Note: the PDK is modified. The flow below ran on IHP SG13G2 with a modified .lib file, in which the cells' delays, pin capacitances and power were randomly rescaled. The results are therefore not those of the original IHP SG13G2. The other PDK files (.lef, .gds, wire RC) are unchanged.

===== src/rtl/mult_arbiter_if.sv =====
// Requester and multiplier-side signals of mult_arbiter, bundled as one bus.
// slave is the arbiter's view; master is the environment's (requesters plus multiplier).
interface mult_arbiter_if #(
    parameter int WIDTH = 16
);
    logic                 req0;
    logic                 req1;
    logic [WIDTH-1:0]     a0;
    logic [WIDTH-1:0]     b0;
    logic [WIDTH-1:0]     a1;
    logic [WIDTH-1:0]     b1;
    logic                 ack0;
    logic                 ack1;
    logic [2*WIDTH-1:0]   result;
    logic                 err;
    logic                 busy;
    logic [WIDTH-1:0]     m_multiplicando;
    logic [WIDTH-1:0]     m_multiplicador;
    logic                 m_start;
    logic                 m_idle;
    logic                 m_done;
    logic [2*WIDTH-1:0]   m_produto;

    modport slave (
        input  req0, req1, a0, b0, a1, b1, m_idle, m_done, m_produto,
        output ack0, ack1, result, err, busy, m_multiplicando, m_multiplicador, m_start
    );

    modport master (
        output req0, req1, a0, b0, a1, b1, m_idle, m_done, m_produto,
        input  ack0, ack1, result, err, busy, m_multiplicando, m_multiplicador, m_start
    );
endinterface


===== src/rtl/mult_arbiter.sv =====
// Round-robin arbiter sharing one sequential multiplier between two requesters,
// with a watchdog that turns a missing m_done into an error response.
module mult_arbiter #(
    parameter int WIDTH   = 16,
    parameter int TIMEOUT = 48
) (
    input  logic              clk,
    input  logic              rst_n,
    mult_arbiter_if.slave     bus
);
    localparam int CW = $clog2(TIMEOUT + 1);

    typedef enum logic [1:0] {IDLE, ISSUE, WAIT, RESP} state_t;

    state_t             state_q, state_d;
    logic               last_q, last_d;
    logic               gid_q, gid_d;
    logic [WIDTH-1:0]   op_a_q, op_a_d;
    logic [WIDTH-1:0]   op_b_q, op_b_d;
    logic [CW-1:0]      cnt_q, cnt_d;
    logic [2*WIDTH-1:0] result_q, result_d;
    logic               err_q, err_d;
    logic               ack0_q, ack0_d;
    logic               ack1_q, ack1_d;
    logic               hold0_q, hold0_d;
    logic               hold1_q, hold1_d;
    logic               busy_q, busy_d;
    logic               m_start;
    logic               grant1;
    logic               elig0, elig1;

    // The requester acked last cycle may still show a stale req for one cycle.
    assign elig0 = bus.req0 && !hold0_q;
    assign elig1 = bus.req1 && !hold1_q;

    always_comb begin
        // NOTE: every signal gets a default here so no path can infer a latch.
        state_d  = state_q;
        last_d   = last_q;
        gid_d    = gid_q;
        op_a_d   = op_a_q;
        op_b_d   = op_b_q;
        cnt_d    = cnt_q;
        result_d = result_q;
        err_d    = err_q;
        ack0_d   = 1'b0;
        ack1_d   = 1'b0;
        hold0_d  = ack0_q;
        hold1_d  = ack1_q;
        m_start  = 1'b0;
        grant1   = elig1 && (!elig0 || !last_q);

        unique case (state_q)
            IDLE: begin
                if (elig0 || elig1) begin
                    gid_d   = grant1;
                    last_d  = grant1;
                    op_a_d  = grant1 ? bus.a1 : bus.a0;
                    op_b_d  = grant1 ? bus.b1 : bus.b0;
                    state_d = ISSUE;
                end
            end
            ISSUE: begin
                if (bus.m_idle) begin
                    m_start = 1'b1;
                    cnt_d   = '0;
                    state_d = WAIT;
                end
            end
            WAIT: begin
                if (bus.m_done) begin
                    result_d = bus.m_produto;
                    err_d    = 1'b0;
                    ack0_d   = !gid_q;
                    ack1_d   = gid_q;
                    state_d  = RESP;
                end else if (cnt_q == CW'(TIMEOUT - 1)) begin
                    result_d = '0;
                    err_d    = 1'b1;
                    ack0_d   = !gid_q;
                    ack1_d   = gid_q;
                    state_d  = RESP;
                end else begin
                    cnt_d = cnt_q + CW'(1);
                end
            end
            RESP: state_d = IDLE;
            default: state_d = IDLE;
        endcase

        busy_d = (state_d != IDLE);
    end

    always_ff @(posedge clk) begin
        // NOTE: non-blocking assignments so every flop samples pre-edge values.
        if (!rst_n) begin
            state_q  <= IDLE;
            last_q   <= 1'b1;
            gid_q    <= 1'b0;
            op_a_q   <= '0;
            op_b_q   <= '0;
            cnt_q    <= '0;
            result_q <= '0;
            err_q    <= 1'b0;
            ack0_q   <= 1'b0;
            ack1_q   <= 1'b0;
            hold0_q  <= 1'b0;
            hold1_q  <= 1'b0;
            busy_q   <= 1'b0;
        end else begin
            state_q  <= state_d;
            last_q   <= last_d;
            gid_q    <= gid_d;
            op_a_q   <= op_a_d;
            op_b_q   <= op_b_d;
            cnt_q    <= cnt_d;
            result_q <= result_d;
            err_q    <= err_d;
            ack0_q   <= ack0_d;
            ack1_q   <= ack1_d;
            hold0_q  <= hold0_d;
            hold1_q  <= hold1_d;
            busy_q   <= busy_d;
        end
    end

    assign bus.ack0            = ack0_q;
    assign bus.ack1            = ack1_q;
    assign bus.result          = result_q;
    assign bus.err             = err_q;
    assign bus.busy            = busy_q;
    assign bus.m_multiplicando = op_a_q;
    assign bus.m_multiplicador = op_b_q;
    assign bus.m_start         = m_start;
endmodule


===== src/flat_wrapper.sv =====
// flat-port wrapper written by rule: the top's interface ports become plain ports
module mult_arbiter_flat 
#(
    parameter int WIDTH   = 16,
    parameter int TIMEOUT = 48
)
  (clk, rst_n, bus_req0, bus_req1, bus_a0, bus_b0, bus_a1, bus_b1, bus_m_idle, bus_m_done, bus_m_produto, bus_ack0, bus_ack1, bus_result, bus_err, bus_busy, bus_m_multiplicando, bus_m_multiplicador, bus_m_start);
  mult_arbiter_if #(.WIDTH(WIDTH)) bus_i ();
  input  logic clk;
  input  logic rst_n;
  input wire logic [$bits(bus_i.req0)-1:0] bus_req0;
  input wire logic [$bits(bus_i.req1)-1:0] bus_req1;
  input wire logic [$bits(bus_i.a0)-1:0] bus_a0;
  input wire logic [$bits(bus_i.b0)-1:0] bus_b0;
  input wire logic [$bits(bus_i.a1)-1:0] bus_a1;
  input wire logic [$bits(bus_i.b1)-1:0] bus_b1;
  input wire logic [$bits(bus_i.m_idle)-1:0] bus_m_idle;
  input wire logic [$bits(bus_i.m_done)-1:0] bus_m_done;
  input wire logic [$bits(bus_i.m_produto)-1:0] bus_m_produto;
  output wire logic [$bits(bus_i.ack0)-1:0] bus_ack0;
  output wire logic [$bits(bus_i.ack1)-1:0] bus_ack1;
  output wire logic [$bits(bus_i.result)-1:0] bus_result;
  output wire logic [$bits(bus_i.err)-1:0] bus_err;
  output wire logic [$bits(bus_i.busy)-1:0] bus_busy;
  output wire logic [$bits(bus_i.m_multiplicando)-1:0] bus_m_multiplicando;
  output wire logic [$bits(bus_i.m_multiplicador)-1:0] bus_m_multiplicador;
  output wire logic [$bits(bus_i.m_start)-1:0] bus_m_start;
  assign bus_i.req0 = bus_req0;
  assign bus_i.req1 = bus_req1;
  assign bus_i.a0 = bus_a0;
  assign bus_i.b0 = bus_b0;
  assign bus_i.a1 = bus_a1;
  assign bus_i.b1 = bus_b1;
  assign bus_i.m_idle = bus_m_idle;
  assign bus_i.m_done = bus_m_done;
  assign bus_i.m_produto = bus_m_produto;
  assign bus_ack0 = bus_i.ack0;
  assign bus_ack1 = bus_i.ack1;
  assign bus_result = bus_i.result;
  assign bus_err = bus_i.err;
  assign bus_busy = bus_i.busy;
  assign bus_m_multiplicando = bus_i.m_multiplicando;
  assign bus_m_multiplicador = bus_i.m_multiplicador;
  assign bus_m_start = bus_i.m_start;
  mult_arbiter #(.WIDTH(WIDTH), .TIMEOUT(TIMEOUT)) u_core (.clk(clk), .rst_n(rst_n), .bus(bus_i));
endmodule

===== config.mk =====
export PLATFORM = ihp-sg13g2
export DESIGN_NAME = mult_arbiter_flat
export DESIGN_NICKNAME = d
export VERILOG_FILES = /design/src/rtl/mult_arbiter_if.sv /design/src/rtl/mult_arbiter.sv /design/src/flat_wrapper.sv
export SDC_FILE = /design/constraint.sdc
export NUM_CORES = 1
export LEC_CHECK = 0
export BUFFER_PORTS_ARGS = -buffer_cell sg13g2_buf_2
export CAP_MARGIN = 20
export CELL_PAD_IN_SITES_DETAIL_PLACEMENT = 1
export CELL_PAD_IN_SITES_GLOBAL_PLACEMENT = 2
export CORE_ASPECT_RATIO = 1.25
export CORE_MARGIN = 17
export CORE_UTILIZATION = 33
export CTS_CLUSTER_DIAMETER = 120
export CTS_CLUSTER_SIZE = 6
export DETAILED_ROUTE_END_ITERATION = 8
export LIB_FILES = /design/modified/sg13g2_stdcell_typ_1p20V_25C.lib
export PLACE_DENSITY_LB_ADDON = 0.1
export SLEW_MARGIN = 15
export SYNTH_ARGS = -nofsm -noshare
export SYNTH_HDL_FRONTEND = slang
export SYNTH_SLANG_ARGS = --single-unit

===== constraint.sdc =====
create_clock -name clk -period 3.56 [get_ports clk]
set_clock_uncertainty 0.2 [all_clocks]
set_input_delay 0.534 -clock clk [delete_from_list [all_inputs] [get_ports clk]]
set_output_delay 0.534 -clock clk [all_outputs]
set_load 0.02 [all_outputs]

===== ihp-sg13g2_excerpts/config.mk =====
# From ihp-sg13g2/config.mk (excerpt)
# A value set with ?= is a default, which the design's own settings replace.
export DONT_USE_CELLS += \
sg13g2_lgcp_1 \
sg13g2_sighold \
sg13g2_slgcp_1 \
sg13g2_dfrbp_2
export CORE_MARGIN ?= 17.5
export PLACE_DENSITY ?= 0.65
export MIN_ROUTING_LAYER    ?= Metal2
export MAX_ROUTING_LAYER    ?= Metal5

===== ihp-sg13g2_excerpts/tech.lef =====
# From ihp-sg13g2/lef/sg13g2_tech.lef (excerpt)
LAYER Metal1
  TYPE ROUTING ;
  DIRECTION HORIZONTAL ;
  PITCH 0.42 ;
  WIDTH 0.16 ;
END Metal1
LAYER Metal2
  TYPE ROUTING ;
  DIRECTION VERTICAL ;
  PITCH 0.48 ;
  WIDTH 0.20 ;
END Metal2
LAYER Metal3
  TYPE ROUTING ;
  DIRECTION HORIZONTAL ;
  PITCH 0.42 ;
  WIDTH 0.20 ;
END Metal3
LAYER Metal4
  TYPE ROUTING ;
  DIRECTION VERTICAL ;
  PITCH 0.48 ;
  WIDTH 0.20 ;
END Metal4
LAYER Metal5
  TYPE ROUTING ;
  DIRECTION HORIZONTAL ;
  PITCH 0.42 ;
  WIDTH 0.20 ;
END Metal5
# From ihp-sg13g2/lef/sg13g2_stdcell.lef (excerpt)
SITE CoreSite
  CLASS CORE ;
  SIZE 0.48 BY 3.78 ;
END CoreSite

===== ihp-sg13g2_excerpts/setRC.tcl =====
# From ihp-sg13g2/setRC.tcl (excerpt)
# Resistance in kohm and capacitance in pF, per um of wire. Final timing uses extracted values instead.
set_layer_rc -layer Metal2 -resistance 2.53519E-03 -capacitance 1.69121E-04
set_layer_rc -layer Metal3 -resistance 1.54329E-03 -capacitance 1.82832E-04
set_layer_rc -layer Metal4 -resistance 6.31424E-04 -capacitance 1.66454E-04
set_layer_rc -layer Metal5 -resistance 6.84051E-04 -capacitance 8.57431E-05
set_wire_rc -signal -resistance 2.07259E-03 -capacitance 1.73072E-04
set_wire_rc -clock -resistance 2.48603E-03 -capacitance 1.44812E-04

===== ihp-sg13g2_excerpts/modified/cells.lib =====
/* modified .lib: these are not the original PDK's values */
/* Excerpt of the modified library that the flow read. It holds, for a selection of cell families,
   the type with the most instances after synthesis (run 1). Some cells of the worst setup path
   after synthesis (run 1) are included. Delay tables are given for some arcs of that path, cut to
   the rows and columns near its slews and loads. Of an arc's conditions, only those that set its
   delay on the path are kept. Further tables are examples, with their first few index points only.
   Other cells, attributes and tables are omitted. */
/* /design/modified/sg13g2_stdcell_typ_1p20V_25C.lib (modified) */
library (sg13g2_stdcell_typ_1p20V_25C) {
  delay_model : table_lookup;
  capacitive_load_unit (1,pf);
  leakage_power_unit : "1pW";
  time_unit : "1ns";
  voltage_unit : "1V";
  nom_voltage : 1.2;
  power_lut_template (POWER_7x7ds1) {
    variable_1 : input_transition_time;
    variable_2 : total_output_net_capacitance;
  }
  lu_table_template (TIMING_DELAY_7x7ds1) {
    variable_1 : input_net_transition;
    variable_2 : total_output_net_capacitance;
  }
  power_lut_template (passive_POWER_7x1ds1) {
    variable_1 : input_transition_time;
  }
  cell (sg13g2_a21oi_1) {
    area : 9.072;
    cell_leakage_power : 152.254;
    pin (Y) {
      direction : "output";
      function : "!((A1*A2)+B1)";
      timing () {
        related_pin : "A2";
        timing_sense : negative_unate;
        timing_type : combinational;
        cell_rise (TIMING_DELAY_7x7ds1) {
          index_1 ("0.0186, 0.0966");
          index_2 ("0.001, 0.0234");
          values ( \
            "0.0681324, 0.231199", \
            "0.103074, 0.27235" \
          );
        }
      }
    }
    pin (A1) {
      direction : "input";
      capacitance : 0.0022303;
      rise_capacitance : 0.00220958;
      fall_capacitance : 0.00225102;
    }
    pin (A2) {
      direction : "input";
      capacitance : 0.00225662;
      rise_capacitance : 0.00229091;
      fall_capacitance : 0.00222234;
    }
    pin (B1) {
      direction : "input";
      capacitance : 0.00212993;
      rise_capacitance : 0.00218211;
      fall_capacitance : 0.00207776;
    }
  }
  cell (sg13g2_and2_1) {
    area : 9.072;
    cell_leakage_power : 114.216;
    pin (X) {
      direction : "output";
      function : "(A*B)";
      timing () {
        related_pin : "A";
        timing_sense : positive_unate;
        timing_type : combinational;
        cell_rise (TIMING_DELAY_7x7ds1) {
          index_1 ("0.0186, 0.0966, 0.174");
          index_2 ("0.001, 0.0234, 0.039");
          values ( \
            "0.0742532, 0.151292, 0.200239", \
            "0.110306, 0.188434, 0.237297", \
            "0.133964, 0.213018, 0.262134" \
          );
        }
      }
    }
    pin (A) {
      direction : "input";
      capacitance : 0.00233916;
      rise_capacitance : 0.00234082;
      fall_capacitance : 0.00233748;
    }
    pin (B) {
      direction : "input";
      capacitance : 0.00233323;
      rise_capacitance : 0.00238234;
      fall_capacitance : 0.00228412;
    }
  }
  cell (sg13g2_buf_1) {
    area : 7.2576;
    cell_leakage_power : 93.7694;
    pin (X) {
      direction : "output";
      function : "A";
    }
    pin (A) {
      direction : "input";
      capacitance : 0.00174281;
      rise_capacitance : 0.0017654;
      fall_capacitance : 0.00172022;
    }
  }
  cell (sg13g2_buf_4) {
    area : 14.5152;
    pin (X) {
      direction : "output";
      function : "A";
      timing () {
        related_pin : "A";
        timing_sense : positive_unate;
        timing_type : combinational;
        cell_rise (TIMING_DELAY_7x7ds1) {
          index_1 ("0.0186, 0.0966");
          index_2 ("0.001, 0.0936, 0.156");
          values ( \
            "0.0984992, 0.203596, 0.264787", \
            "0.156461, 0.263202, 0.324074" \
          );
        }
      }
    }
    pin (A) {
      direction : "input";
      capacitance : 0.00285066;
      rise_capacitance : 0.00297158;
      fall_capacitance : 0.00272973;
    }
  }
  cell (sg13g2_dfrbpq_1) {
    area : 48.9888;
    cell_leakage_power : 352.256;
    pin (Q) {
      direction : "output";
      function : "IQ";
      timing () {
        related_pin : "CLK";
        timing_sense : non_unate;
        timing_type : rising_edge;
        cell_rise (TIMING_DELAY_7x7ds1) {
          index_1 ("0.0186, 0.0966, 0.174");
          index_2 ("0.001, 0.0234, 0.039");
          values ( \
            "0.196953, 0.279161, 0.333739", \
            "0.244293, 0.327225, 0.381949", \
            "0.276636, 0.359415, 0.414125" \
          );
        }
      }
    }
    pin (CLK) {
      direction : "input";
      capacitance : 0.00296356;
      rise_capacitance : 0.0031772;
      fall_capacitance : 0.0027143;
      internal_power () {
        rise_power (passive_POWER_7x1ds1) {
          index_1 ("0.0186, 0.0966");
          values ( \
            "0.0111573, 0.0107671" \
          );
        }
      }
    }
    pin (D) {
      direction : "input";
      capacitance : 0.00151899;
      rise_capacitance : 0.0015082;
      fall_capacitance : 0.0015298;
    }
    pin (RESET_B) {
      direction : "input";
      capacitance : 0.00544273;
      rise_capacitance : 0.00545335;
      fall_capacitance : 0.00543387;
    }
    ff (IQ,IQN) {
      clear : "RESET_B'";
      clocked_on : "CLK";
      next_state : "D";
    }
  }
  cell (sg13g2_inv_1) {
    area : 5.4432;
    cell_leakage_power : 43.4722;
    pin (Y) {
      direction : "output";
      function : "!(A)";
      timing () {
        related_pin : "A";
        timing_sense : negative_unate;
        timing_type : combinational;
        cell_rise (TIMING_DELAY_7x7ds1) {
          index_1 ("0.0186, 0.0966");
          index_2 ("0.001, 0.0234");
          values ( \
            "0.0183026, 0.0755582", \
            "0.0354517, 0.113367" \
          );
        }
      }
      internal_power () {
        related_pin : "A";
        rise_power (POWER_7x7ds1) {
          index_1 ("0.0186, 0.0966, 0.174");
          index_2 ("0.001, 0.0234, 0.039");
          values ( \
            "0.00119951, 0.0015425, 0.00153778", \
            "0.00119916, 0.00135157, 0.00141213", \
            "0.00134411, 0.00130757, 0.00134415" \
          );
        }
      }
    }
    pin (A) {
      direction : "input";
      capacitance : 0.00212191;
      rise_capacitance : 0.00216021;
      fall_capacitance : 0.00208363;
    }
  }
  cell (sg13g2_mux2_1) {
    area : 18.144;
    cell_leakage_power : 330.094;
    pin (X) {
      direction : "output";
      function : "(!S*A0)+(S*A1)";
      timing () {
        related_pin : "S";
        timing_sense : negative_unate;
        timing_type : combinational;
        when : "(A0 * !A1)";
        cell_fall (TIMING_DELAY_7x7ds1) {
          index_1 ("0.0186, 0.0966");
          index_2 ("0.001, 0.0234");
          values ( \
            "0.174645, 0.257902", \
            "0.21671, 0.299876" \
          );
        }
      }
      internal_power () {
        related_pin : "S";
        rise_power (POWER_7x7ds1) {
          index_1 ("0.0186, 0.0966");
          index_2 ("0.001, 0.0234");
          values ( \
            "0.00662604, 0.00690388", \
            "0.00655936, 0.00682311" \
          );
        }
      }
    }
    pin (A0) {
      direction : "input";
      capacitance : 0.00264152;
      rise_capacitance : 0.00268186;
      fall_capacitance : 0.00260118;
    }
    pin (A1) {
      direction : "input";
      capacitance : 0.00274038;
      rise_capacitance : 0.00278056;
      fall_capacitance : 0.0027002;
    }
    pin (S) {
      direction : "input";
      capacitance : 0.00479779;
      rise_capacitance : 0.00484176;
      fall_capacitance : 0.00475383;
    }
  }
  cell (sg13g2_nand2b_1) {
    area : 9.072;
    cell_leakage_power : 149.197;
    pin (Y) {
      direction : "output";
      function : "!(!A_N*B)";
      timing () {
        related_pin : "A_N";
        timing_sense : positive_unate;
        timing_type : combinational;
        cell_rise (TIMING_DELAY_7x7ds1) {
          index_1 ("0.0186, 0.0966, 0.174");
          index_2 ("0.001, 0.0234, 0.039");
          values ( \
            "0.0572989, 0.129319, 0.177192", \
            "0.0939852, 0.166634, 0.214712", \
            "0.117123, 0.190435, 0.238438" \
          );
        }
      }
    }
    pin (A_N) {
      direction : "input";
      capacitance : 0.00228702;
      rise_capacitance : 0.00231754;
      fall_capacitance : 0.00225651;
    }
    pin (B) {
      direction : "input";
      capacitance : 0.00308588;
      rise_capacitance : 0.00320658;
      fall_capacitance : 0.00296518;
    }
  }
  cell (sg13g2_nor2b_1) {
    area : 9.072;
    cell_leakage_power : 194.084;
    pin (Y) {
      direction : "output";
      function : "!(A+!B_N)";
      timing () {
        related_pin : "B_N";
        timing_sense : positive_unate;
        timing_type : combinational;
        cell_fall (TIMING_DELAY_7x7ds1) {
          index_1 ("0.0186, 0.0966, 0.174");
          index_2 ("0.001, 0.0234");
          values ( \
            "0.0577501, 0.110661", \
            "0.0904773, 0.144545", \
            "0.110793, 0.165822" \
          );
        }
      }
    }
    pin (A) {
      direction : "input";
      capacitance : 0.00219261;
      rise_capacitance : 0.00224803;
      fall_capacitance : 0.00213718;
    }
    pin (B_N) {
      direction : "input";
      capacitance : 0.00169945;
      rise_capacitance : 0.0017221;
      fall_capacitance : 0.0016768;
    }
  }
  cell (sg13g2_o21ai_1) {
    area : 9.072;
    cell_leakage_power : 153.234;
    pin (Y) {
      direction : "output";
      function : "!((A1+A2)*B1)";
      timing () {
        related_pin : "A1";
        timing_sense : negative_unate;
        timing_type : combinational;
        cell_rise (TIMING_DELAY_7x7ds1) {
          index_1 ("0.0186, 0.0966, 0.174");
          index_2 ("0.001, 0.0234");
          values ( \
            "0.0501311, 0.16772", \
            "0.0715112, 0.192024", \
            "0.085413, 0.212824" \
          );
        }
      }
    }
    pin (A1) {
      direction : "input";
      capacitance : 0.00350641;
      rise_capacitance : 0.00360275;
      fall_capacitance : 0.00341008;
    }
    pin (A2) {
      direction : "input";
      capacitance : 0.00347422;
      rise_capacitance : 0.00366864;
      fall_capacitance : 0.00327981;
    }
    pin (B1) {
      direction : "input";
      capacitance : 0.00333802;
      rise_capacitance : 0.0034316;
      fall_capacitance : 0.00324443;
    }
  }
  cell (sg13g2_or4_1) {
    area : 14.5152;
    cell_leakage_power : 90.5996;
    pin (X) {
      direction : "output";
      function : "(A+B+C+D)";
      timing () {
        related_pin : "A";
        timing_sense : positive_unate;
        timing_type : combinational;
        cell_rise (TIMING_DELAY_7x7ds1) {
          index_1 ("0.0186, 0.0966, 0.174");
          index_2 ("0.001, 0.0234, 0.039");
          values ( \
            "0.086464, 0.175604, 0.232161", \
            "0.141606, 0.230551, 0.287127", \
            "0.179711, 0.270236, 0.326606" \
          );
        }
      }
    }
    pin (A) {
      direction : "input";
      capacitance : 0.00274312;
      rise_capacitance : 0.00275708;
      fall_capacitance : 0.00272916;
    }
    pin (B) {
      direction : "input";
      capacitance : 0.00264698;
      rise_capacitance : 0.00268419;
      fall_capacitance : 0.00260978;
    }
    pin (C) {
      direction : "input";
      capacitance : 0.00261225;
      rise_capacitance : 0.00266629;
      fall_capacitance : 0.00255823;
    }
    pin (D) {
      direction : "input";
      capacitance : 0.00252523;
      rise_capacitance : 0.00263576;
      fall_capacitance : 0.00241469;
    }
  }
  cell (sg13g2_tiehi) {
    area : 7.2576;
    cell_leakage_power : 45.2916;
    pin (L_HI) {
      direction : "output";
      function : "1";
    }
  }
}

# results with the modified .lib
Word level (Yosys, flattened, before mapping)
Cells that the tools add are included.
{ "word_totals": {"reg_bits": 80, "latchBits": 0, "ramBits": 0, "romBits": 0, "inputBits": 102, "out_inout_bits": 69, "word_cells": 60, "mem_count": 0} }
{ "op_classes": {"n_addsub": 1, "multipliers": 0, "div": 0, "order_cmp": 0, "n_eq_ne": 7, "n_shift": 0, "muxes": 21, "bitwise": 0, "reduce_logical": 18} }
{ "op_table": {"columns": ["cell", "count"], "rows": [
  ["two-way mux 32 bit", 2],
  ["two-way mux 16 bit", 2],
  ["two-way mux 6 bit", 3],
  ["one-hot mux 6 bit (2 select lines)", 1],
  ["two-way mux 1 bit", 8],
  ["two-way mux 2 bit", 4],
  ["one-hot mux 2 bit (4 select lines)", 1],
  ["adder 6 x 1 -> 6 bit (second input constant)", 1],
  ["== test 6 bit (second input constant)", 1],
  ["!= test 2 bit (second input constant)", 3],
  ["AND reduction 2 bit", 3],
  ["nonzero test 2 bit", 3],
  ["zero test 1 bit", 5],
  ["== test 2 bit (second input constant)", 2],
  ["AND reduction 4 bit", 1],
  ["logical AND 1 bit", 3],
  ["== test 2 x 1 -> 1 bit (second input constant)", 1],
  ["zero test 2 bit", 1],
  ["logical OR 1 bit", 2]
]} }

Longest topological paths before layout
Gate-level depths: netlist (run 1).
{ "logic_depth": {"ltp_word": 6, "depth_mapped": 6, "depth_no_buf": 4} }

Worst setup path after synthesis (run 1)
OpenSTA, ideal clock, no wires.
{ "synth_timing": {"path_type": "input port to flip-flop", "start": "in bus_req0", "end": "reg u_core.op_a_q[10], in the netlist u_core.bus.m_multiplicando[10]", "setup_ns": 0.160, "arrival_ns": 1.328, "required_ns": 3.200, "slack_ns": 1.872, "cell_stages": 6, "n_path_buf": 2, "path_cell_list": "nor2b_1 -> a21oi_1 -> buf_4 -> buf_4 -> mux2_1 -> a21oi_1"} }
{ "synth_between": {"elab_chain_cells": 5, "word_cells_on_any_way": 7, "classes_between": "mux: 1; reduce/logical: 6"} }
{ "synth_lines": {"columns": ["element", "line", "rtl"], "rows": [
  ["start: declaration", "flat_wrapper.sv:11", "input wire logic [$bits(bus_i.req0)-1:0] bus_req0;"],
  ["logical AND 1 bit (*)", "mult_arbiter.sv:33", "assign elig0 = bus.req0 && !hold0_q;"],
  ["zero test 1 bit", "mult_arbiter.sv:51", "grant1 = elig1 && (!elig0 || !last_q);"],
  ["logical OR 1 bit", "mult_arbiter.sv:51", null],
  ["logical AND 1 bit", "mult_arbiter.sv:51", null],
  ["two-way mux 16 bit", "mult_arbiter.sv:58", "op_a_d = grant1 ? bus.a1 : bus.a0;"],
  ["end signal: assignment", "mult_arbiter.sv:114", "op_a_q <= op_a_d;"],
  ["end: declaration", "mult_arbiter.sv:18", "logic [WIDTH-1:0] op_a_q, op_a_d;"]
]} }
Mark *: on every way between the ends. The rest lies on a longest branch, timed or not.
A chain may end at the register's enable or synchronous reset.

Worst setup path after layout (run 1)
{ "layout_timing": {"start": "reg u_core.state_q[1]", "end": "reg u_core.op_b_q[8], in the netlist u_core.bus.m_multiplicador[8]"} }
{ "layout_between": {"elab_chain_cells": 2} }
{ "layout_lines": {"columns": ["element", "line", "rtl"], "rows": [
  ["start: declaration", "mult_arbiter.sv:15", "state_t state_q, state_d;"],
  ["start signal: assignment", "mult_arbiter.sv:111", "state_q <= state_d;"],
  ["zero test 2 bit", "mult_arbiter.sv:53", "unique case (state_q)"],
  ["AND reduction 2 bit (no source line)", null, null],
  ["end signal: assignment", "mult_arbiter.sv:115", "op_b_q <= op_b_d;"],
  ["end: declaration", "mult_arbiter.sv:19", "logic [WIDTH-1:0] op_b_q, op_b_d;"]
]} }
Every way passes these cells.

Use of the excerpt's cells after synthesis (run 1)
{ "synth_cell_usage": {"columns": ["cell", "count", "area_um2"], "rows": [
  ["dfrbpq_1", 80, 3919.1],
  ["inv_1", 72, 391.9],
  ["a21oi_1", 42, 381.0],
  ["o21ai_1", 38, 344.7],
  ["and2_1", 35, 317.5],
  ["mux2_1", 32, 580.6],
  ["buf_1", 11, 79.8],
  ["nand2b_1", 6, 54.4],
  ["nor2b_1", 6, 54.4],
  ["buf_4", 3, 43.5],
  ["or4_1", 1, 14.5],
  ["tiehi", 1, 7.3],
  ["other types (20)", 82, 1017.8],
  ["all cells", 409, 7206.7]
]} }

Slew, load and delay along the worst setup path after synthesis (run 1)
OpenSTA, ideal clock, no wires.
{ "synth_launch": {"path_type": "input port to flip-flop", "input_arrival_ns": 0.5340} }
{ "synth_arcs": {"columns": ["cell", "pins", "edge_in_out", "input_slew_ns", "load_pF", "cell_delay_ns"], "rows": [
  ["nor2b_1", "B_N to Y", "fall to fall", 0.0000, 0.0022, 0.0528],
  ["a21oi_1", "A2 to Y", "fall to rise", 0.0206, 0.0030, 0.0834],
  ["buf_4", "A to X", "rise to rise", 0.0694, 0.0309, 0.1706],
  ["buf_4", "A to X", "rise to rise", 0.0683, 0.0467, 0.1879],
  ["mux2_1", "S to X", "rise to fall", 0.0887, 0.0022, 0.2170],
  ["a21oi_1", "A2 to Y", "fall to rise", 0.0414, 0.0015, 0.0821]
]} }
{ "synth_path_end": {"arrival_ns": 1.3277, "required_ns": 3.2001, "slack_ns": 1.8724} }

# results with the modified .lib
==> flow_summary.toml, run 1 <==
[outcome]
status = "finished, violations left"
failed_checks = "max-fanout violations"

[logic_synthesis]
yosysUniqueCellTypes = 32
post-synth-top-area-cell = "dfrbpq_1"
postSynthCellCount = 409
synth_area_sq_um = 7210
ys.warnings.count = 1
syn_avg_cell_area_sq_um = 17.6
synth.top_cell.area_share_pct = 54.4
ys_seq_elements = 80
synthTopCellsByArea = "dfrbpq_1 (54%), mux2_1 (8.1%), a21o_1 (5.6%), inv_1 (5.4%), a21oi_1 (5.3%)"
ys_seq_area_share_pct = 54.4

[die]
die_h_um = 199
initial_utilization_pct = 33.7
io_pins = 171
dieArea_sq_um = 33100
nWellTaps = 0
fp-row-count = 43
core-area_sq_um = 21400
die_w_um = 166

[timing]
fmax_mhz = 507
setup_viol = 0
rsz0062_at_grt = "false"
tightest_slew_ns = 0.498
slew_violations = 0
fin_crit_sh_pct = 55.5
drv_fanout = 1
setup_tns_ns = 0
hold_viol = 0
finalCriticalPeriod_ns = 1.97
worst_hold_slack_ns = 0.127
slew_headroom_pct = 80.2

[finish]
final_core_util_pct = 46.4
layout_commonest_cell = "buf_2"
stdcell_count = 678
final_cell_mix = "buf_2 (170), dfrbpq_1 (80), tiehi (80)"
area_growth_pct = 37.7
multi_input_area_sq_um = 2510
n_antenna_cell = 0
drive_gt1_share_pct = 28.2
fillers = 1528
num-nets-final = 782
regArea_sq_um = 3920

[power_and_ir_drop]
vdd_drop_max_uv = 2670
sw_frac_of_total_pct = 16.3
clock_power_share_pct = 38.7
leakage_nw = 566
seqPwrFrac_pct = 51.7
p_int_mw = 2.14
combPwrFrac_pct = 9.6
cellPowerDensity_nw_per_um2 = 258
switchingPower_mw = 0.418

[setup_path]
r2r_setup_slack_ns = 1.59
critPathCaptureType = "register"
worstPathMaxFanout = 8
cp.required_ns = 3.57
arrival_ns = 1.99
crit_type = "register to register"
start_kind = "register"

[clock_network]
post_cts_resized = 0
tritoncts = "built"
clock_latency_ns = 0.38
cts.sinks = 80
cts_made_buffers = 17
cts_setup_buffers = 0
ctsHtreeMaxLevel = 4
cts-root-buf = "buf_8"
cts_max_path_buffers = 2
hold_buffers = 0
path_clk_slew_ns = 0.04

[drt]
via_per_inst = 4.83
route.metal3.wl_um = 7120
drt-metal2-wl_um = 9050
wl_per_cell_um = 23.9
vias = 3277
drt_iter0_markers = 104
wl_metal4_um = 13
wl_um = 16200
drcViolationCount = 0
drt_pre_antenna_iters = 4
ant_nets = 0

[global_route]
grt_util_all_layers_pct = 6.64
grt_pass1_vias = 3670
use_metal4_pct = 0
grt_max_degree = 17
use_metal2_pct = 17.1
metal3_usage_pct = 10.3
grt-busiest-layer = "Metal2"
antenna_found_initial = 0
grt_pass1_wl_um = 24500
grt_overflow = 0

[run]
cap_violations = 0

[placed_design]
dp_hpwl_um = 13600
dpl.cell_count = 661
port_buffers = 170
gp_congestion = 0.565

[min_path]
hp-class = "register to register"
==> final timing paths <==
kind                     startpoint                             to  cells past startpoint
setup / recovery  u_core.state_q[1]  u_core.bus.m_multiplicador[8]                      7
hold / removal         u_core.gid_q                u_core.bus.ack0                      1
setup reg to reg  u_core.state_q[1]  u_core.bus.m_multiplicador[8]                      7
hold reg to reg        u_core.gid_q                u_core.bus.ack0                      1
==> sequential cells by signal, summed over array words and instances (netlist names) <==
signal	flops
u_core.cnt_q	6
u_core.bus.m_multiplicador	16
u_core.bus.ack1	1
u_core.state_q	2
u_core.last_q	1
u_core.bus.m_multiplicando	16
u_core.bus.ack0	1
u_core.bus.result	32
u_core.gid_q	1
u_core.bus.busy	1
u_core.bus.err	1
u_core.hold1_q	1
u_core.hold0_q	1
==> through the flow <==
stage | area (sq um) | power, mW | setup slack [ns]
2_1_floorplan | 7780 | 1.48 | 1.87
3_3_place_gp | 9180 | 1.58 | 1.22
3_5_place_dp | 9180 | 1.59 | 1.16
4_1_cts | 9920 | 2.59 | 1.52
5_1_grt | 9920 | 2.65 | 1.35
6_report | 9920 | 2.56 | 1.59
==> final cells by class <==
type	count	area share (%)
Inverter	73	4.02
Sequential cell	80	39.5
Clock buffer	17	7.55
Timing Repair Buffer	201	17.8
Tie cell	80	5.85
Multi-Input combinational cell	227	25.3
==> worst max-delay path, stage by stage (launching register included) <==
cell	delay, ns
dfrbpq_1	0.24
or2_1	0.15
a21oi_1	0.30
buf_1	0.30
buf_1	0.21
buf_1	0.23
o21ai_1	0.06
a21oi_1	0.10
==> power by group through the flow <==
stage	clock, mW	combinational [mW]	sequential [mW]
final	0.989	0.245	1.32
after floorplan	0	0.113	1.37
after detailed placement	0	0.248	1.34
after global placement	0	0.244	1.34
after CTS	1.01	0.249	1.32
after global routing	1.05	0.273	1.33
==> metal layers <==
metal | share of wire (%) | vias up
Metal1 | - | 1861
Metal2 | 56 | 1412
Metal3 | 44 | 4
Metal4 | 0.080 | 0
Metal5 | 0 | -
==> cell usage after synthesis <==
master	count
nand2b_1	6
and4_1	2
nor4_1	1
nand4_1	3
a21oi_2	1
mux2_1	32
a21o_1	32
nor3_2	1
a221oi_1	2
nor2b_1	6
o21ai_1	38
nor2_1	5
a22oi_1	2
buf_4	3
nand2_1	6
inv_2	1
tiehi	1
dlygate4sd1_1	1
nor3_1	4
buf_2	5
dfrbpq_1	80
and2_1	35
nand3b_1	1
a21oi_1	42
buf_1	11
a21o_2	1
or4_1	1
nand3_1	4
buf_8	8
inv_1	72
or2_1	1
and3_1	1
==> cells by family after synthesis <==
group | count (synthesis) | share of synthesized area, %
AND/OR/NAND/NOR | 77 | 9.94
other | 1 | 0.101
flip-flops | 80 | 54.4
buffers and inverters | 101 | 10.7
multiplexers | 32 | 8.06
AO/OA/AOI/OAI | 118 | 16.8
Note: power is estimated with default switching activity, not from simulation.
==> run 2, diff against run 1 <==
--- a/config.mk
+++ b/config.mk
@@ -5,13 +5,14 @@
 export SDC_FILE = /design/constraint.sdc
 export NUM_CORES = 1
 export LEC_CHECK = 0
+export ABC_AREA = 1
 export BUFFER_PORTS_ARGS = -buffer_cell sg13g2_buf_2
 export CAP_MARGIN = 20
 export CELL_PAD_IN_SITES_DETAIL_PLACEMENT = 1
 export CELL_PAD_IN_SITES_GLOBAL_PLACEMENT = 2
 export CORE_ASPECT_RATIO = 1.25
 export CORE_MARGIN = 17
-export CORE_UTILIZATION = 33
+export CORE_UTILIZATION = 32
 export CTS_CLUSTER_DIAMETER = 120
 export CTS_CLUSTER_SIZE = 6
 export DETAILED_ROUTE_END_ITERATION = 8
==> constraint.sdc (replaced) <==
create_clock -name clk -period 2.05 [get_ports clk]
set_clock_uncertainty 0.2 [all_clocks]
set_input_delay 0.3075 -clock clk [delete_from_list [all_inputs] [get_ports clk]]
set_output_delay 0.3075 -clock clk [all_outputs]
set_load 0.02 [all_outputs]
# results with the modified .lib
==> run 2 against run 1 <==
Against the previous run: the run still ends with max-fanout violations unresolved; largest cell class unchanged; flip-flop and latch count is the same; non-clock buffer count grew 87; worst hold slack lost 0.12 ns; via count grew 26%; clock power grew 74%; first-iteration DRC count grew 0.96%; global-route usage grew 0.56 points; critical path type unchanged; register-to-register slack lost 1.2 ns; sequential share of layout area shrank 6.2 points; synthesized area grew 14%; die area grew 14%; maximum frequency grew 19%.
==> flow_summary.toml, run 2 <==
[outcome]
status = "finished, violations left"
failed_checks = "max-fanout violations"

[timing]
finalCriticalPeriod_ns = 1.66
drv_fanout = 1
setup_slack_ns = 0.391
fmax_mhz = 603
slew_headroom_pct = 87.3
setup_tns_ns = 0
rsz0062_at_grt = "false"
setup_viol = 0
fin_crit_sh_pct = 80.9
hold_viol = 0
tightest_slew_ns = 0.318
slew_violations = 0

[drt]
drcViolationCount = 0
wl_metal4_um = 86
drt-metal2-wl_um = 10800
drt_iter0_markers = 105
wl_um = 20000
drt_pre_antenna_iters = 4
routed.top_layer = "Metal4"
route.metal3.wl_um = 9070
ant_nets = 0
vias = 4144
wl_per_cell_um = 22.9
via_per_inst = 4.76

[logic_synthesis]
postSynthCellCount = 522
yosys_most_used_dff = "dfrbpq_1"
synth.most_common_cell = "nor2_1"
synthTopCellsByArea = "dfrbpq_1 (48%), nor2_1 (7.2%), nand2_1 (6.1%), nor2b_1 (5.5%), nor3_2 (5.0%)"
syn_avg_cell_area_sq_um = 15.7
post-synth-top-area-cell = "dfrbpq_1"
ys_seq_area_share_pct = 47.7
synth_common_cells = "nor2_1 (81), dfrbpq_1 (80), nand2_1 (69)"
ys.warnings.count = 1
synth.top_cell.area_share_pct = 47.7
ys_seq_elements = 80
synth_area_sq_um = 8210
yosysUniqueCellTypes = 22

[setup_path]
start_kind = "register"
crit_type = "register to register"
cp_common_cell = "nor2_2"
r2r-start = "u_core.cnt_q[0]"
worstRegToRegCells = 9
arrival_ns = 1.69
worstPathMaxFanout = 8
critPathCaptureType = "register"
r2r_setup_slack_ns = 0.39
cp.required_ns = 2.08
r2r-end = "u_core.cnt_q[2]"
cpPeakStageDelay_ns = 0.35
path_cells = "nand2_2 > nor2b_2 > nand2_2 > nor2_2 > buf_1 > nor2b_2 > nor2_2 > nor2_1 > nor2_2"
cp_slowest_cell = "buf_1"

[clock_network]
cts-root-buf = "buf_8"
cts_max_path_buffers = 2
ctsHtreeMaxLevel = 4
cts_made_buffers = 17
post_cts_resized = 0
path_clk_slew_ns = 0.04
cts.sinks = 80
clock_latency_ns = 0.38
tritoncts = "built"

[die]
core-area_sq_um = 24800
dieArea_sq_um = 37800
die_w_um = 177
nWellTaps = 0
fp-row-count = 46
die_h_um = 213
io_pins = 171
initial_utilization_pct = 33.1

[global_route]
grt_max_degree = 17
grt_pass1_vias = 4729
grt_overflow = 0
antenna_found_initial = 0
grt_util_all_layers_pct = 7.20
grt_pass1_wl_um = 30900

[min_path]
hold_depth = 3
whs_endpoint = "u_core.cnt_q[0]"
hold_path_startpoint = "rst_n"
hp-class = "input port to register"

[finish]
area_growth_pct = 43.5
final_cell_mix = "buf_2 (177), nor2_1 (81), dfrbpq_1 (80), tiehi (80), nand2_1 (69)"
drive_gt1_share_pct = 30.4
layout_commonest_cell = "buf_2"
largest_register_ffs = 32
num-nets-final = 975
n_antenna_cell = 0
final_area_sq_um = 11800

[placed_design]
place_ws_ns = 0.266
port_buffers = 170
placed_area_sq_um = 10000
gp_congestion = 0.576
dp_hpwl_um = 15900

[power_and_ir_drop]
sw_frac_of_total_pct = 17.4
power_mw = 4.64
seqPwrFrac_pct = 50.1
vdd_drop_max_uv = 12200
combPwrFrac_pct = 12.8
switchingPower_mw = 0.808
cellPowerDensity_nw_per_um2 = 393
p_int_mw = 3.83
leakage_nw = 665
clock_power_share_pct = 37.1

[run]
cap_violations = 0
## run 2: changes by cell type after synthesis, sizes merged, moves of 32 or more
cell and change:
and2 -35, nor3 +32, nor2b +75, a21o -33, nand2 +65, mux2 -32
nor2 +86
## run 2: worst max-delay path by stage
stage / startpoint / endpoint / slack, ns / cells past startpoint
after detailed placement: bus_req1 / u_core.bus.m_multiplicador[8] / 0.27 / 7
after global placement: bus_req1 / u_core.bus.m_multiplicador[10] / 0.30 / 7
final: u_core.cnt_q[0] / u_core.cnt_q[2] / 0.39 / 9
after CTS: u_core.cnt_q[0] / u_core.cnt_q[1] / 0.35 / 9
after floorplan: bus_m_done / u_core.bus.result[18] / 0.81 / 7
after global routing: u_core.cnt_q[0] / u_core.cnt_q[5] / 0.20 / 9
## run 2: critical path, delay by kind of cell (launching register included)
family,cells,cell delay (ns)
DFF,1,0.27
and+or+nand+nor,8,0.69
buffers and inverters,1,0.35
## run 2: cell type report
class                   count  area (sq um)
flip-flops and latches     80          3920
inverters                  50           281
tie cells                  80           581
repair buffers            288          2980
multi-input cells         356          3270
fillers                  1750         13000
clock buffers              17           749
## run 2: metrics by stage
| step | util, % | cells | hold WS (ns) |
|---|---|---|---|
| 6_report | 47.5 | 871 | 0.0111 |
| 3_5_place_dp | 40.4 | 791 | 0.115 |
| 4_1_cts | 47.5 | 870 | 0.00342 |
| 3_3_place_gp | 40.4 | 791 | 0.116 |
| 5_1_grt | 47.5 | 871 | 0.00249 |
| 2_1_floorplan | - | 601 | 0.110 |
## run 2: kinds of logic (layout without fill, tap and decap cells)
family | Yosys count | in the layout | synth area share, %
compound gates | 72 | 72 | 7.95
buf+inv | 85 | 355 | 12.3
flops | 80 | 80 | 47.7
other cells | 1 | 80 | 0.0884
simple gates | 284 | 284 | 31.9
## run 2: power by group through the flow
| stage | clock network, mW | logic (mW) | registers (mW) |
|---|---|---|---|
| after floorplan | 0 | 0.274 | 2.40 |
| after CTS | 1.76 | 0.597 | 2.32 |
| final | 1.72 | 0.592 | 2.32 |
| after detailed placement | 0 | 0.519 | 2.35 |
| after global routing | 1.83 | 0.659 | 2.33 |
| after global placement | 0 | 0.513 | 2.35 |
## run 2: what timing repair did
action                                 in CTS  in global routing
hold buffers                               62                  1
setup buffers                               0                  0
endpoints found under the hold margin      62                  1
## run 2: metal layers
metal | vias to the layer above | GRT usage [%]
Metal5 | - | 0
Metal4 | 0 | 0
Metal3 | 16 | 11.7
Metal2 | 1828 | 17.6
Metal1 | 2300 | -
==> run 3, diff against run 2 <==
--- a/config.mk
+++ b/config.mk
@@ -12,7 +12,7 @@
 export CELL_PAD_IN_SITES_GLOBAL_PLACEMENT = 2
 export CORE_ASPECT_RATIO = 1.25
 export CORE_MARGIN = 17
-export CORE_UTILIZATION = 32
+export CORE_UTILIZATION = 29
 export CTS_CLUSTER_DIAMETER = 120
 export CTS_CLUSTER_SIZE = 6
 export DETAILED_ROUTE_END_ITERATION = 8
==> constraint.sdc (replaced) <==
create_clock -name clk -period 1.35 [get_ports clk]
set_clock_uncertainty 0.2 [all_clocks]
set_input_delay 0.2025 -clock clk [delete_from_list [all_inputs] [get_ports clk]]
set_output_delay 0.2025 -clock clk [all_outputs]
set_load 0.02 [all_outputs]
# results with the modified .lib
==> run 3 against run 2 <==
Against the previous run: the flow finishes with violations (negative hold slack, max-fanout violations, negative setup slack); core utilization grew 5.2 points; critical path type unchanged; non-clock buffer count increased by 103; via count up 7.8%; die area grew 8.5%; clock-buffer cell count stayed put; largest cell class is now non-clock buffers; final area is 25% higher; setup slack lost 0.47 ns; largest power group unchanged.
==> flow_summary.toml, run 3 (synthesis results as in run 2) <==
[finish]
largest_register_ffs = 32
layout_commonest_cell = "buf_2"
area_growth_pct = 78.7
final_cell_mix = "buf_2 (187), dlygate4sd3_1 (98), tiehi (80)"
drive_gt1_share_pct = 47.1
n_antenna_cell = 0
fillers = 1850
num-nets-final = 1078
stdcell_count = 974
final_core_util_pct = 52.7

[drt]
vias = 4466
ant_nets = 0
wl_um = 22700
wl_per_cell_um = 23.3
drt_iter0_markers = 138
via_per_inst = 4.59
drt_pre_antenna_iters = 4
drcViolationCount = 0

[die]
initial_utilization_pct = 29.5
fp-row-count = 49
die_w_um = 185
nWellTaps = 0
io_pins = 171
die_h_um = 222
dieArea_sq_um = 41000
core-area_sq_um = 27800

[global_route]
grt_overflow = 0
antenna_found_initial = 0
grt_pass1_vias = 5185
grt_util_all_layers_pct = 7.47
grt_pass1_wl_um = 34800
grt_max_degree = 17

[setup_path]
crit_buf_inv = 5
crit_type = "register to register"
cpPeakStageDelay_ns = 0.24
critPathCaptureType = "register"
cp.required_ns = 1.39
path_cells = "nand2_2 > nor2b_2 > buf_1 > buf_1 > buf_1 > buf_1 > buf_2 > nor2b_2 > nor2b_2 > nor2_2"
worstPathMaxFanout = 2
cp_top_family = "buffers and inverters"
cp_common_cell = "buf_1"
cp_slowest_cell = "dfrbpq_2"
start_kind = "register"
arrival_ns = 1.47

[timing]
setup_viol = 45
setup_slack_ns = -0.0778
fin_crit_sh_pct = 106
setup_tns_ns = -1.48
hold_viol = 1
slew_headroom_pct = 88.8
slew_violations = 0
drv_fanout = 1
finalCriticalPeriod_ns = 1.43
fmax_mhz = 700
rsz0062_at_grt = "true"
worst_hold_slack_ns = -0.00186
tightest_slew_ns = 0.280

[power_and_ir_drop]
vdd_drop_max_uv = 6480
leakage_nw = 730
cellPowerDensity_nw_per_um2 = 519
power_mw = 7.62

[placed_design]
dp_hpwl_um = 16900
dpl.cell_count = 840
port_buffers = 170
gp_congestion = 0.557

[clock_network]
path_clk_slew_ns = 0.04
cts-root-buf = "buf_8"
cts.sinks = 80
ctsHtreeMaxLevel = 4
cts_made_buffers = 17
clock_latency_ns = 0.38
cts_max_path_buffers = 2
tritoncts = "built"

[run]
cap_violations = 0

[outcome]
status = "finished, violations left"
failed_checks = "negative hold slack, max-fanout violations, negative setup slack"

[min_path]
hp-class = "input port to register"
==> run 3: worst register-to-register path, delay by kind of cell (launching register included) <==
| kind | cells | stage delay [ns] |
|---|---|---|
| DFF | 1 | 0.24 |
| buffers and inverters | 5 | 0.52 |
| and+or+nand+nor | 5 | 0.32 |
==> run 3: final cells by class <==
| type | instances | area [sq um] | share of cell area (%) |
|---|---|---|---|
| Inverter | 50 | 283 | 1.93 |
| Tie cell | 80 | 581 | 3.96 |
| Sequential cell | 80 | 3930 | 26.8 |
| Timing Repair Buffer | 391 | 5350 | 36.5 |
| Clock buffer | 17 | 749 | 5.11 |
| Multi-Input combinational cell | 356 | 3780 | 25.8 |
==> run 3: final timing paths <==
path                                       from           endpoint  depth (start not counted)  slack [ns]
worst max-delay path            u_core.cnt_q[0]    u_core.cnt_q[3]                         10       -0.08
worst min-delay path                 bus_m_idle  u_core.state_q[1]                          4      -0.002
worst max register to register  u_core.cnt_q[0]    u_core.cnt_q[3]                         10       -0.08
worst min register to register  u_core.bus.ack1     u_core.hold1_q                          1        0.14
==> run 3: layer usage <==
layer | global-route usage (%) | wire length [um]
Metal2 | 19.7 | 13600
Metal4 | 0 | 103
Metal3 | 11.1 | 9030
Metal5 | 0 | 0
==> run 3: repair_timing <==
action | CTS | global route
hold buffers | 98 | 0
pin swaps | 9 | 39
setup endpoints to repair | 68 | 78
resized for setup | 117 | 132
hold endpoints to repair | 67 | 0
setup buffers | 16 | 6
==> run 3: power by group <==
group	switching (mW)	total, mW	internal (mW)
Sequential	0.0651	3.53	3.46
Combinational	0.588	1.43	0.838
Clock	0.740	2.66	1.92
==> run 3: metrics by stage <==
step / worst slack (ns) / cell area [sq um]
after floorplan: 0.146 / 8790
after global placement: -0.0976 / 10400
after detailed placement: -0.162 / 10400
after CTS: -0.101 / 13800
after global routing: -0.176 / 14700
final: -0.0778 / 14700
